[config.mk]
export PLATFORM = ihp-sg13g2
export DESIGN_NAME = lut_rd_arbiter
export DESIGN_NICKNAME = d
export VERILOG_FILES = /design/src/rtl/lut_rd_arbiter.sv
export SDC_FILE = /design/constraint.sdc
export NUM_CORES = 1
export LEC_CHECK = 0
export BUFFER_PORTS_ARGS = -buffer_cell sg13g2_buf_2
export CORE_AREA = 20 20 92 95
export CTS_BUF_LIST = sg13g2_buf_8
export DETAILED_ROUTE_END_ITERATION = 10
export DIE_AREA = 0 0 112 115
export GPL_TIMING_DRIVEN = 1
export PLACE_DENSITY = 0.87
export SLEW_MARGIN = 5
export SYNTH_ARGS = -nofsm -noshare
export SYNTH_HDL_FRONTEND = slang
export SYNTH_SLANG_ARGS = --single-unit
[constraint.sdc]
create_clock -name clk -period 2 [get_ports clk]
set_input_delay 0.4 -clock clk [delete_from_list [all_inputs] [get_ports clk]]
set_output_delay 0.4 -clock clk [all_outputs]
set_load 0.02 [all_outputs]
[src/rtl/lut_rd_arbiter.sv]
// lut_rd_arbiter
//
// Round-robin read arbiter that shares one single-port colour look-up ROM
// among NUM_REQ requesters. It accepts one lookup per cycle over a
// valid/ready handshake and registers the ROM address. A tag pipeline
// tracks which requester owns each in-flight read. The ROM byte is returned
// to that requester after a fixed latency. The block also drives the ROM's
// active-high reset, which is held for two cycles after rst_n is released.
//
// Parameters
//   NUM_REQ    number of requesters (2..8)
//   ADDR_WIDTH ROM address width
//   DATA_WIDTH ROM data width
//   ROM_LAT    ROM read latency in clocks (1 or 2)
//
// Ports
//   clk        single clock, rising edge
//   rst_n      asynchronous active-low reset
//   req_valid  per-requester lookup request
//   req_addr   packed addresses, requester i at [i*ADDR_WIDTH +: ADDR_WIDTH]
//   req_ready  one-hot grant (combinational)
//   hold       blocks new grants; in-flight reads still complete
//   rsp_valid  one-hot, one-cycle pulse marking the owner of rsp_data
//   rsp_data   shared response bus
//   rom_addr   registered ROM address
//   rom_data   ROM read data
//   rom_rst    active-high ROM reset
//   busy       high while any read is in flight

module lut_rd_arbiter #(
    parameter int unsigned NUM_REQ    = 3,
    parameter int unsigned ADDR_WIDTH = 10,
    parameter int unsigned DATA_WIDTH = 8,
    parameter int unsigned ROM_LAT    = 1
) (
    input  logic                          clk,
    input  logic                          rst_n,
    input  logic [NUM_REQ-1:0]            req_valid,
    input  logic [NUM_REQ*ADDR_WIDTH-1:0] req_addr,
    output logic [NUM_REQ-1:0]            req_ready,
    input  logic                          hold,
    output logic [NUM_REQ-1:0]            rsp_valid,
    output logic [DATA_WIDTH-1:0]         rsp_data,
    output logic [ADDR_WIDTH-1:0]         rom_addr,
    input  logic [DATA_WIDTH-1:0]         rom_data,
    output logic                          rom_rst,
    output logic                          busy
);

    localparam int unsigned PTR_W = (NUM_REQ > 1) ? $clog2(NUM_REQ) : 1;
    // One stage for the address register, ROM_LAT stages for the ROM itself.
    localparam int unsigned DEPTH = ROM_LAT + 1;

    logic [PTR_W-1:0]      last_q;
    logic [NUM_REQ-1:0]    gnt;
    logic [PTR_W-1:0]      gnt_idx;
    logic                  gnt_found;
    logic                  gnt_en;
    logic                  xfer;

    logic [ADDR_WIDTH-1:0] rom_addr_q;
    logic [DEPTH-1:0]      tag_vld_q;
    logic [NUM_REQ-1:0]    tag_own_q [DEPTH];
    logic [NUM_REQ-1:0]    rsp_valid_q;
    logic [DATA_WIDTH-1:0] rsp_data_q;
    logic [1:0]            rst_cnt_q;
    logic                  rom_rst_q;

    // Round-robin search starting one past the last granted requester.
    always_comb begin
        logic [PTR_W-1:0] idx;
        gnt       = '0;
        gnt_idx   = last_q;
        gnt_found = 1'b0;
        idx       = '0;
        for (int unsigned k = 1; k <= NUM_REQ; k++) begin
            idx = PTR_W'((32'(last_q) + k) % NUM_REQ);
            if (!gnt_found && req_valid[idx]) begin
                gnt_found = 1'b1;
                gnt_idx   = idx;
            end
        end
        if (gnt_found) begin
            gnt[gnt_idx] = 1'b1;
        end
    end

    assign gnt_en    = ~hold & ~rom_rst_q;
    assign req_ready = gnt_en ? gnt : '0;
    assign xfer      = gnt_en & gnt_found;

    // Grant pointer and ROM address register.
    always_ff @(posedge clk or negedge rst_n) begin
        if (!rst_n) begin
            last_q     <= PTR_W'(NUM_REQ - 1);
            rom_addr_q <= '0;
        end else if (xfer) begin
            last_q     <= gnt_idx;
            rom_addr_q <= req_addr[gnt_idx*ADDR_WIDTH +: ADDR_WIDTH];
        end
    end

    // Tag pipeline: {valid, one-hot owner} follows each read through the ROM.
    always_ff @(posedge clk or negedge rst_n) begin
        if (!rst_n) begin
            tag_vld_q <= '0;
            for (int unsigned i = 0; i < DEPTH; i++) begin
                tag_own_q[i] <= '0;
            end
        end else begin
            tag_vld_q    <= {tag_vld_q[DEPTH-2:0], xfer};
            tag_own_q[0] <= xfer ? gnt : '0;
            for (int unsigned i = 1; i < DEPTH; i++) begin
                tag_own_q[i] <= tag_own_q[i-1];
            end
        end
    end

    // Return stage: capture ROM data for the owner of the oldest tag.
    always_ff @(posedge clk or negedge rst_n) begin
        if (!rst_n) begin
            rsp_valid_q <= '0;
            rsp_data_q  <= '0;
        end else if (tag_vld_q[DEPTH-1]) begin
            rsp_valid_q <= tag_own_q[DEPTH-1];
            rsp_data_q  <= rom_data;
        end else begin
            rsp_valid_q <= '0;
        end
    end

    // ROM reset: set asynchronously, released on the second edge after rst_n rises.
    always_ff @(posedge clk or negedge rst_n) begin
        if (!rst_n) begin
            rst_cnt_q <= 2'd0;
            rom_rst_q <= 1'b1;
        end else if (rst_cnt_q != 2'd2) begin
            rst_cnt_q <= rst_cnt_q + 2'd1;
            rom_rst_q <= (rst_cnt_q + 2'd1) != 2'd2;
        end
    end

    assign rsp_valid = rsp_valid_q;
    assign rsp_data  = rsp_data_q;
    assign rom_addr  = rom_addr_q;
    assign rom_rst   = rom_rst_q;
    assign busy      = |tag_vld_q;

endmodule
==> results.cfg, run 1 <==
[clocking]
clock-sinks = 34
cts-htree-levels = 3
cts_buffer_depth = 2
cts_hold_buffers = 0
clockRootBuffer = buf_8
clk_pin_slew_ns = 0.03
clk_latency_ns = 0.17
cts_tree = built
cts_resized = 0
cts_setup_buffers = 0
cts_buffers = 9

[place]
dpl.hpwl_um = 4900
gp_routability_congestion = 0.604
place_ws_ns = 0.460
port_buffers = 69

[synth]
avgSynthCellArea_um2 = 20.6
yosys-mux-area-fraction_pct = 5.50
netlist_instances = 128
synth_xor_area_share_pct = 0
synth_nets = 172
synth-compound-area-share_pct = 14.9
synth_comb_area_leader = compound AO/OA/AOI/OAI gates
synth-simple-area-share_pct = 11.7
netlist-cell-type-count = 23
ys_seq_elements = 34
yosysWarningCount = 1
syn-cell-area_um2 = 2640
seq_area_frac_synth_pct = 63.2

[power_and_ir_drop]
ir_drop_mv = 4.64
total_leakage_power_nw = 126
pwr_density_cell_nw_per_um2 = 526

[final_layout]
fin_nets = 257
area_growth_pct = 33.2
drive_above_1_share_pct = 38.2
nFillCells = 248
insertedDiodeCount = 0

[worst_setup_path]
cp_top_family = simple AND/OR/NAND/NOR gates
r2r-start = last_q[0]$_DFFE_PN0P_
path_max_fanout = 4
crit_type = input pin to output pin
slowest_stage = nor2b_1
cp-end-kind = output pin
worstSetupStartpointType = input pin
cp_slowest_stage_delay_ns = 0.19
crit_chain = buf_2 > inv_1 > nand3_1 > o21ai_1 > nor2b_1 > buf_2
timing.rr.end = rom_addr[5]$_DFFE_PN0P_
cp_data_required_time_ns = 1.60
crit_top_cell = buf_2
crit_buf_inv = 3
r2r_slack_ns = 0.82
reg2regPathDepth = 6
worstPathArrival_ns = 1.17
worstSetupStartpoint = req_valid[2]

[floorplanning]
dieWidth_um = 112
die_area_um2 = 12900
row_count = 19
core_um2 = 5140
nWellTaps = 0
start_util_pct = 51.4
io-pin-count = 70
die_h_um = 115

[sta]
worst_slew_pin_slew_ns = 0.250
max_freq_mhz = 638
slew_headroom_pct = 90.0
clock_skew_ns = 0.00178
fin_ws_ns = 0.432
timing.final.crit_share_pct = 78.4
rsz0062_at_grt = false
min_period_ns = 1.57
hold_viol = 0
fin_setup_tns_ns = 0
setup_viol = 0
drv_fanout = 0
drv_slew = 0

[route]
antenna_left = 0
vias = 1311
drt-initial-drc-count = 80
drt-pass1-iter-count = 4
wirelength_um = 6030
drc = 0
avgViaCountPerCell = 6.04
wire_per_inst_um = 27.8

[hold_path]
min_to = tag_own_q[2]$_DFF_PN0_
hp-class = register to register
hold_depth = 0
holdCritStartpoint = tag_own_q[5]$_DFF_PN0_

[global_routing]
grt_pass1_vias = 1320
grt_max_degree = 9
grtUsageTotal_pct = 6.90
grt-ovfl-total = 0
antenna_found_initial = 0
grt_pass1_wl_um = 9200

[run]
drv_cap = 0

[outcome]
status = completed
## synthesized netlist by cell type, drive strengths merged
| cell type | number | share of area, % |
|---|---|---|
| a21o | 1 | 0.48 |
| a21oi | 2 | 0.69 |
| a22oi | 20 | 8.2 |
| and2 | 14 | 4.8 |
| and4 | 1 | 0.55 |
| buf | 7 | 3.2 |
| dfrbpq | 34 | 63 |
| inv | 6 | 1.5 |
| mux2 | 8 | 5.5 |
| nand2 | 1 | 0.28 |
| nand2b | 4 | 1.4 |
| nand3 | 1 | 0.34 |
| nor2 | 3 | 0.83 |
| nor2b | 3 | 1.0 |
| nor3 | 4 | 1.4 |
| o21ai | 16 | 5.5 |
| or2 | 3 | 1.1 |
## layer usage
layer	up-vias	global-route usage [%]	wire, um
Metal1	661	-	-
Metal2	605	18.0	2960
Metal3	45	10.7	2860
Metal4	0	0	206
Metal5	-	0	0
## registers in the layout, indices dropped and copies added, names as in the netlist
name,cells
rom_addr,10
rst_cnt_q,2
tag_vld_q,2
rom_rst,1
rsp_valid,3
tag_own_q,6
rsp_data,8
last_q,2
## power by group
part,internal (W),switching [W]
Combinational,0.000119,0.000147
Clock,0.000338,0.000188
Sequential,0.00102,0.0000331
## worst max-delay path by stage
stage | to | slack, ns | depth (start not counted)
after floorplan | req_ready[1] | 0.72 | 4
after global placement | req_ready[1] | 0.51 | 6
after CTS | req_ready[1] | 0.43 | 6
final | req_ready[1] | 0.43 | 6
after detailed placement | req_ready[1] | 0.46 | 6
after global routing | req_ready[1] | 0.31 | 6
## cell type report
| class | count | area, um2 | area share [%] |
|---|---|---|---|
| Sequential cell | 34 | 1670 | 47.4 |
| Multi-Input combinational cell | 81 | 847 | 24.1 |
| Timing Repair Buffer | 81 | 717 | 20.4 |
| Clock buffer | 9 | 212 | 6.04 |
| Inverter | 6 | 39.9 | 1.14 |
| Clock inverter | 6 | 32.7 | 0.929 |
## worst register-to-register path, stage delays in order (launching register included)
cell and delay [ns]:
dfrbpq_1 0.25, nor2_1 0.09, and2_1 0.10, o21ai_1 0.17, buf_1 0.21, a22oi_1 0.13, o21ai_1 0.10
## placed cells by master, fill, tap and decap left out, types with 2 or more instances in the layout
cell / n
a21oi_1: 2
a22oi_1: 20
and2_1: 14
buf_1: 10
buf_2: 71
buf_8: 9
dfrbpq_1: 34
inv_1: 10
mux2_1: 8
nand2b_1: 4
nor2_1: 3
nor2b_1: 3
nor3_1: 4
o21ai_1: 16
or2_1: 2
## stage by stage
step | instance area (um2) | instances | utilization (%) | hold slack (ns) | power (W)
2_1_floorplan | 2640 | 128 | - | 0.184 | 0.00121
3_3_place_gp | 3270 | 202 | 63.7 | 0.185 | 0.00131
3_5_place_dp | 3270 | 202 | 63.7 | 0.185 | 0.00133
4_1_cts | 3510 | 217 | 68.4 | 0.195 | 0.00185
5_1_grt | 3510 | 217 | 68.4 | 0.197 | 0.00191
6_report | 3510 | 217 | 68.4 | 0.193 | 0.00185
## cell families (layout without fill, tap and decap cells)
group | after synthesis | count (layout)
compound gates | 39 | 39
flops | 34 | 34
mux | 8 | 8
buf+inv | 13 | 102
simple gates | 34 | 34
Power figures use the tool's default switching activity.
==> run 2, diff against run 1 <==
--- a/config.mk
+++ b/config.mk
@@ -6,12 +6,12 @@
 export NUM_CORES = 1
 export LEC_CHECK = 0
 export BUFFER_PORTS_ARGS = -buffer_cell sg13g2_buf_2
-export CORE_AREA = 20 20 92 95
+export CORE_AREA = 20 20 99 102
 export CTS_BUF_LIST = sg13g2_buf_8
 export DETAILED_ROUTE_END_ITERATION = 10
-export DIE_AREA = 0 0 112 115
+export DIE_AREA = 0 0 119 122
 export GPL_TIMING_DRIVEN = 1
-export PLACE_DENSITY = 0.87
+export PLACE_DENSITY = 0.76
 export SLEW_MARGIN = 5
 export SYNTH_ARGS = -nofsm -noshare
 export SYNTH_HDL_FRONTEND = slang
==> constraint.sdc (replaced) <==
create_clock -name clk -period 1.4 [get_ports clk]
set_input_delay 0.28 -clock clk [delete_from_list [all_inputs] [get_ports clk]]
set_output_delay 0.28 -clock clk [all_outputs]
set_load 0.02 [all_outputs]
==> run 2 against run 1 <==
Compared with the run above:
- die area rose by 13%
- via count fell by 8.4%
- cell count rose by 1.4%
- combinational power rose by 44%
- hold slack got worse by 0.0023 ns
- wire length fell by 8.2%
- sequential share of layout area fell by 0.31 points
- largest cell class unchanged
==> results.cfg, run 2 (synthesized netlist as in run 1, its figures left out) <==
[outcome]
status = completed

[final_layout]
nFillCells = 303
largest_register_ffs = 10
instances_no_fill = 220
final_common_cell = buf_2
final_cell_mix = buf_2 (71), dfrbpq_1 (33), a22oi_1 (20)
insertedDiodeCount = 0
drive_above_1_share_pct = 38.6
fin_nets = 260
area_growth_pct = 34.3

[power_and_ir_drop]
p_int_w = 0.00212
power_frac_comb_pct = 14.5
pwr_density_cell_nw_per_um2 = 744
seqPwrFrac_pct = 57.1
clkPwrFrac_pct = 28.4
total_leakage_power_nw = 178
ir_drop_mv = 2.63
switching_share_pct = 19.6
switching_power_w = 0.000516

[global_routing]
grt_max_degree = 9
grt-ovfl-total = 0
grtUsageTotal_pct = 5.51
antenna_found_initial = 0
grt_pass1_wl_um = 8380
grt_pass1_vias = 1267

[place]
dp.cells = 203
dpl.hpwl_um = 4570
port_buffers = 69
place_ws_ns = 0.136
gp_routability_congestion = 0.573

[worst_setup_path]
crit_chain = nor2_1 > and2_1 > o21ai_1 > nor2b_2 > buf_2
cp-end-kind = output pin
worstSetupStartpointType = register
path_max_fanout = 4
timing.rr.end = rom_addr[1]$_DFFE_PN0P_
cp_data_required_time_ns = 1.12
r2r_slack_ns = 0.21
cp_slowest_stage_delay_ns = 0.23
slowest_stage = dfrbpq_1
crit_type = register to output pin
worstPathArrival_ns = 1.02
reg2regPathDepth = 7
cp_top_family = simple AND/OR/NAND/NOR gates
crit_buf_inv = 1
r2r-start = last_q[1]$_DFFE_PN1P_

[clocking]
cts_tree = built
cts_buffers = 9
clk_pin_slew_ns = 0.03
cts_hold_buffers = 0
clock-sinks = 34
cts_buffer_depth = 2
clockRootBuffer = buf_8
cts-htree-levels = 3
clk_latency_ns = 0.17

[hold_path]
holdCritStartpoint = tag_own_q[5]$_DFF_PN0_
min_to = tag_own_q[2]$_DFF_PN0_
hp-class = register to register
hold_depth = 0

[sta]
timing.final.crit_share_pct = 93.0
worst_slew_pin_slew_ns = 0.207
fin_setup_tns_ns = 0
min_period_ns = 1.30
rsz0062_at_grt = false
hold_viol = 0
max_freq_mhz = 768
fin_ws_ns = 0.0980
drv_fanout = 0
clock_skew_ns = 0.00127
slew_headroom_pct = 91.7
setup_viol = 0
drv_slew = 0

[route]
wire_per_inst_um = 25.1
drt-pass1-iter-count = 4
drt-initial-drc-count = 45
drc = 0
antenna_left = 0
vias = 1201
avgViaCountPerCell = 5.46
wirelength_um = 5530

[floorplanning]
core_um2 = 5950
dieWidth_um = 119
start_util_pct = 44.3
die_h_um = 122
io-pin-count = 70
row_count = 20
nWellTaps = 0
die_area_um2 = 14500

[run]
drv_cap = 0
-- run 2: cell types whose count changed in the layout (fill, tap and decap cells not counted) --
cell      previous run  this run
dfrbpq_1            34        33
nor2b_2              0         1
dfrbpq_2             0         1
nor2b_1              3         2
buf_1               10        13
-- run 2: worst register-to-register path: cells and delay by family, from the launching register on --
family	cells	stage delay, ns
and+or+nand+nor	2	0.17
DFF	1	0.23
buffers and inverters	2	0.25
AOI/OAI and AO/OA	3	0.40
-- run 2: worst max-delay path by stage --
stage / startpoint / endpoint / cells after the start
4_1_cts: last_q[0]$_DFFE_PN0P_ / req_ready[1] / 5
5_1_grt: last_q[1]$_DFFE_PN1P_ / req_ready[1] / 5
6_report: last_q[1]$_DFFE_PN1P_ / req_ready[1] / 5
3_5_place_dp: req_valid[2] / req_ready[1] / 6
2_1_floorplan: hold / req_ready[1] / 4
3_3_place_gp: req_valid[2] / req_ready[1] / 6
-- run 2: area by class of cell --
| cell class | count | area, um2 | area share (%) |
|---|---|---|---|
| Clock inverter | 6 | 32.7 | 0.922 |
| Inverter | 6 | 39.9 | 1.13 |
| Timing Repair Buffer | 84 | 738 | 20.9 |
| Multi-Input combinational cell | 81 | 851 | 24.0 |
| Clock buffer | 9 | 212 | 5.99 |
| Sequential cell | 34 | 1670 | 47.1 |
-- run 2: power groups by stage --
stage	clock, W	sequential, W	combinational [W]
final	0.000748	0.00151	0.000382
after global routing	0.000805	0.00152	0.000414
after CTS	0.000764	0.00150	0.000380
after detailed placement	0	0.00151	0.000380
after global placement	0	0.00151	0.000375
after floorplan	0	0.00156	0.000163
-- run 2: metal layers --
layer	global-route usage [%]	share of wire, %	vias up	routed length, um
Metal1	-	-	663	-
Metal4	0	0.85	0	47
Metal5	0	0	-	0
Metal3	9.67	50	14	2760
Metal2	12.8	49	524	2720
-- run 2: metrics by stage --
step           cell area, um2  total power (W)  hold slack (ns)  util [%]
5_1_grt                  3540          0.00274            0.193      59.5
3_5_place_dp             3280          0.00189            0.185      55.1
2_1_floorplan            2640          0.00172            0.184         -
3_3_place_gp             3280          0.00189            0.184      55.1
4_1_cts                  3520          0.00265            0.192      59.2
6_report                 3540          0.00264            0.191      59.5
-- run 2: what timing repair did --
| action | in CTS | in global routing |
|---|---|---|
| gates resized for setup | 0 | 2 |
| endpoints found under the setup margin | 0 | 1 |
| setup buffers | 0 | 2 |
| hold endpoints to repair | 0 | 0 |
==> run 3, diff against run 2 <==
==> constraint.sdc (replaced) <==
create_clock -name clk -period 1.4 [get_ports clk]
set_input_delay 0.14 -clock clk [delete_from_list [all_inputs] [get_ports clk]]
set_output_delay 0.14 -clock clk [all_outputs]
set_load 0.02 [all_outputs]
==> run 3 against run 2 <==
Compared with the run above:
- die area did not move
- highest routed layer unchanged
- sequential power barely moved
- sequential cell count did not move
- largest cell class unchanged
- setup slack improved by 0.072 ns
- non-clock buffer count fell by 3
==> results.cfg, run 3 (synthesized netlist as in run 1, its figures left out) <==
[worst_setup_path]
cp_slowest_stage_delay_ns = 0.24
r2r_slack_ns = 0.24
crit_cells = 5
slowest_stage = dfrbpq_1
cp_top_family = compound AO/OA/AOI/OAI gates
worstSetupStartpointType = register
path_max_fanout = 7
cp-end-kind = output pin
reg2regPathDepth = 6
crit_buf_inv = 1
crit_type = register to output pin
crit_chain = nand2b_1 > a21oi_1 > o21ai_1 > nor2b_1 > buf_2
worstPathArrival_ns = 1.09
cp_data_required_time_ns = 1.26

[sta]
slew_headroom_pct = 90.2
worst_slew_pin_slew_ns = 0.246
hold_viol = 0
timing.final.crit_share_pct = 87.8
drv_slew = 0
rsz0062_at_grt = false
drv_fanout = 0
setup_viol = 0
fin_ws_ns = 0.170
max_freq_mhz = 813
clock_skew_ns = 0.00269
fin_setup_tns_ns = 0
min_period_ns = 1.23

[final_layout]
fin_nets = 257
nFillCells = 315
final_cell_mix = buf_2 (69), dfrbpq_1 (34), a22oi_1 (20)
insertedDiodeCount = 0
instances_no_fill = 217
final_common_cell = buf_2
register_area_um2 = 1670
drive_above_1_share_pct = 37.3
largest_register_ffs = 10
area_growth_pct = 33.1
multiInputGateArea_um2 = 847

[route]
drt-initial-drc-count = 50
wirelength_um = 5710
antenna_left = 0
wire_per_inst_um = 26.3
avgViaCountPerCell = 5.66
drt-pass1-iter-count = 4
drc = 0
vias = 1229

[floorplanning]
die_h_um = 122
core_um2 = 5950
io-pin-count = 70
dieWidth_um = 119
nWellTaps = 0
start_util_pct = 44.3
row_count = 20
die_area_um2 = 14500

[place]
gp_routability_congestion = 0.564
dpl.hpwl_um = 4740
port_buffers = 69
dp.cells = 202
place_ws_ns = 0.274

[global_routing]
grt_pass1_vias = 1389
antenna_found_initial = 0
grt_max_degree = 9
grt_pass1_wl_um = 8890
grt-ovfl-total = 0
grtUsageTotal_pct = 5.79

[clocking]
cts_buffers = 9
clk_latency_ns = 0.16
clockRootBuffer = buf_8
cts-htree-levels = 3
cts_resized = 0
cts_hold_buffers = 0
cts_setup_buffers = 0
clk_pin_slew_ns = 0.03
clock-sinks = 34
cts_buffer_depth = 2
cts_tree = built

[outcome]
status = completed

[run]
drv_cap = 0

[power_and_ir_drop]
ir_drop_mv = 4.38
pwr_density_cell_nw_per_um2 = 748
total_leakage_power_nw = 177
power_w = 0.00263

[hold_path]
hold_depth = 2
hp-class = input pin to register
==> run 3: cell count changes in the layout (fill, tap and decap cells not counted) <==
cell and change:
nor2b_1 +1, buf_2 -2, buf_1 -1, dfrbpq_2 -1, dfrbpq_1 +1, nor2b_2 -1
==> run 3: worst paths after layout <==
check / to / from
max: req_ready[1] / last_q[0]$_DFFE_PN0P_
max reg2reg: rom_addr[4]$_DFFE_PN0P_ / last_q[0]$_DFFE_PN0P_
min in group asynchronous: rsp_data[1]$_DFFE_PN0P_ / rst_n
min reg2reg: tag_own_q[2]$_DFF_PN0_ / tag_own_q[5]$_DFF_PN0_
max in group asynchronous: rsp_valid[1]$_DFF_PN0_ / rst_n
min: rsp_data[0]$_DFFE_PN0P_ / rom_data[0]
==> run 3: power by group <==
| group | switching [W] | internal, W | total, W |
|---|---|---|---|
| clock network | 0.000266 | 0.000484 | 0.000750 |
| registers | 0.0000423 | 0.00146 | 0.00150 |
| logic | 0.000206 | 0.000169 | 0.000375 |
==> run 3: cell type report <==
class | instances | share of cell area [%]
Inverter | 6 | 1.14
Sequential cell | 34 | 47.4
Clock buffer | 9 | 6.05
Multi-Input combinational cell | 81 | 24.1
Timing Repair Buffer | 81 | 20.3
Clock inverter | 6 | 0.930
==> run 3: layer usage <==
metal,up-vias,wire length [um],part of all wire (%),track usage (%)
Metal5,-,0,0,0
Metal4,0,6,0.11,0
Metal3,6,2970,52,10.6
Metal2,566,2730,48,12.8
Metal1,657,-,-,-
==> run 3: per-stage QoR <==
stage / utilization (%) / area (um2) / hold WS (ns)
after floorplan: - / 2640 / 0.184
after global placement: 54.9 / 3270 / 0.184
after detailed placement: 54.9 / 3270 / 0.188
after CTS: 59.0 / 3510 / 0.162
after global routing: 59.0 / 3510 / 0.168
final: 59.0 / 3510 / 0.169
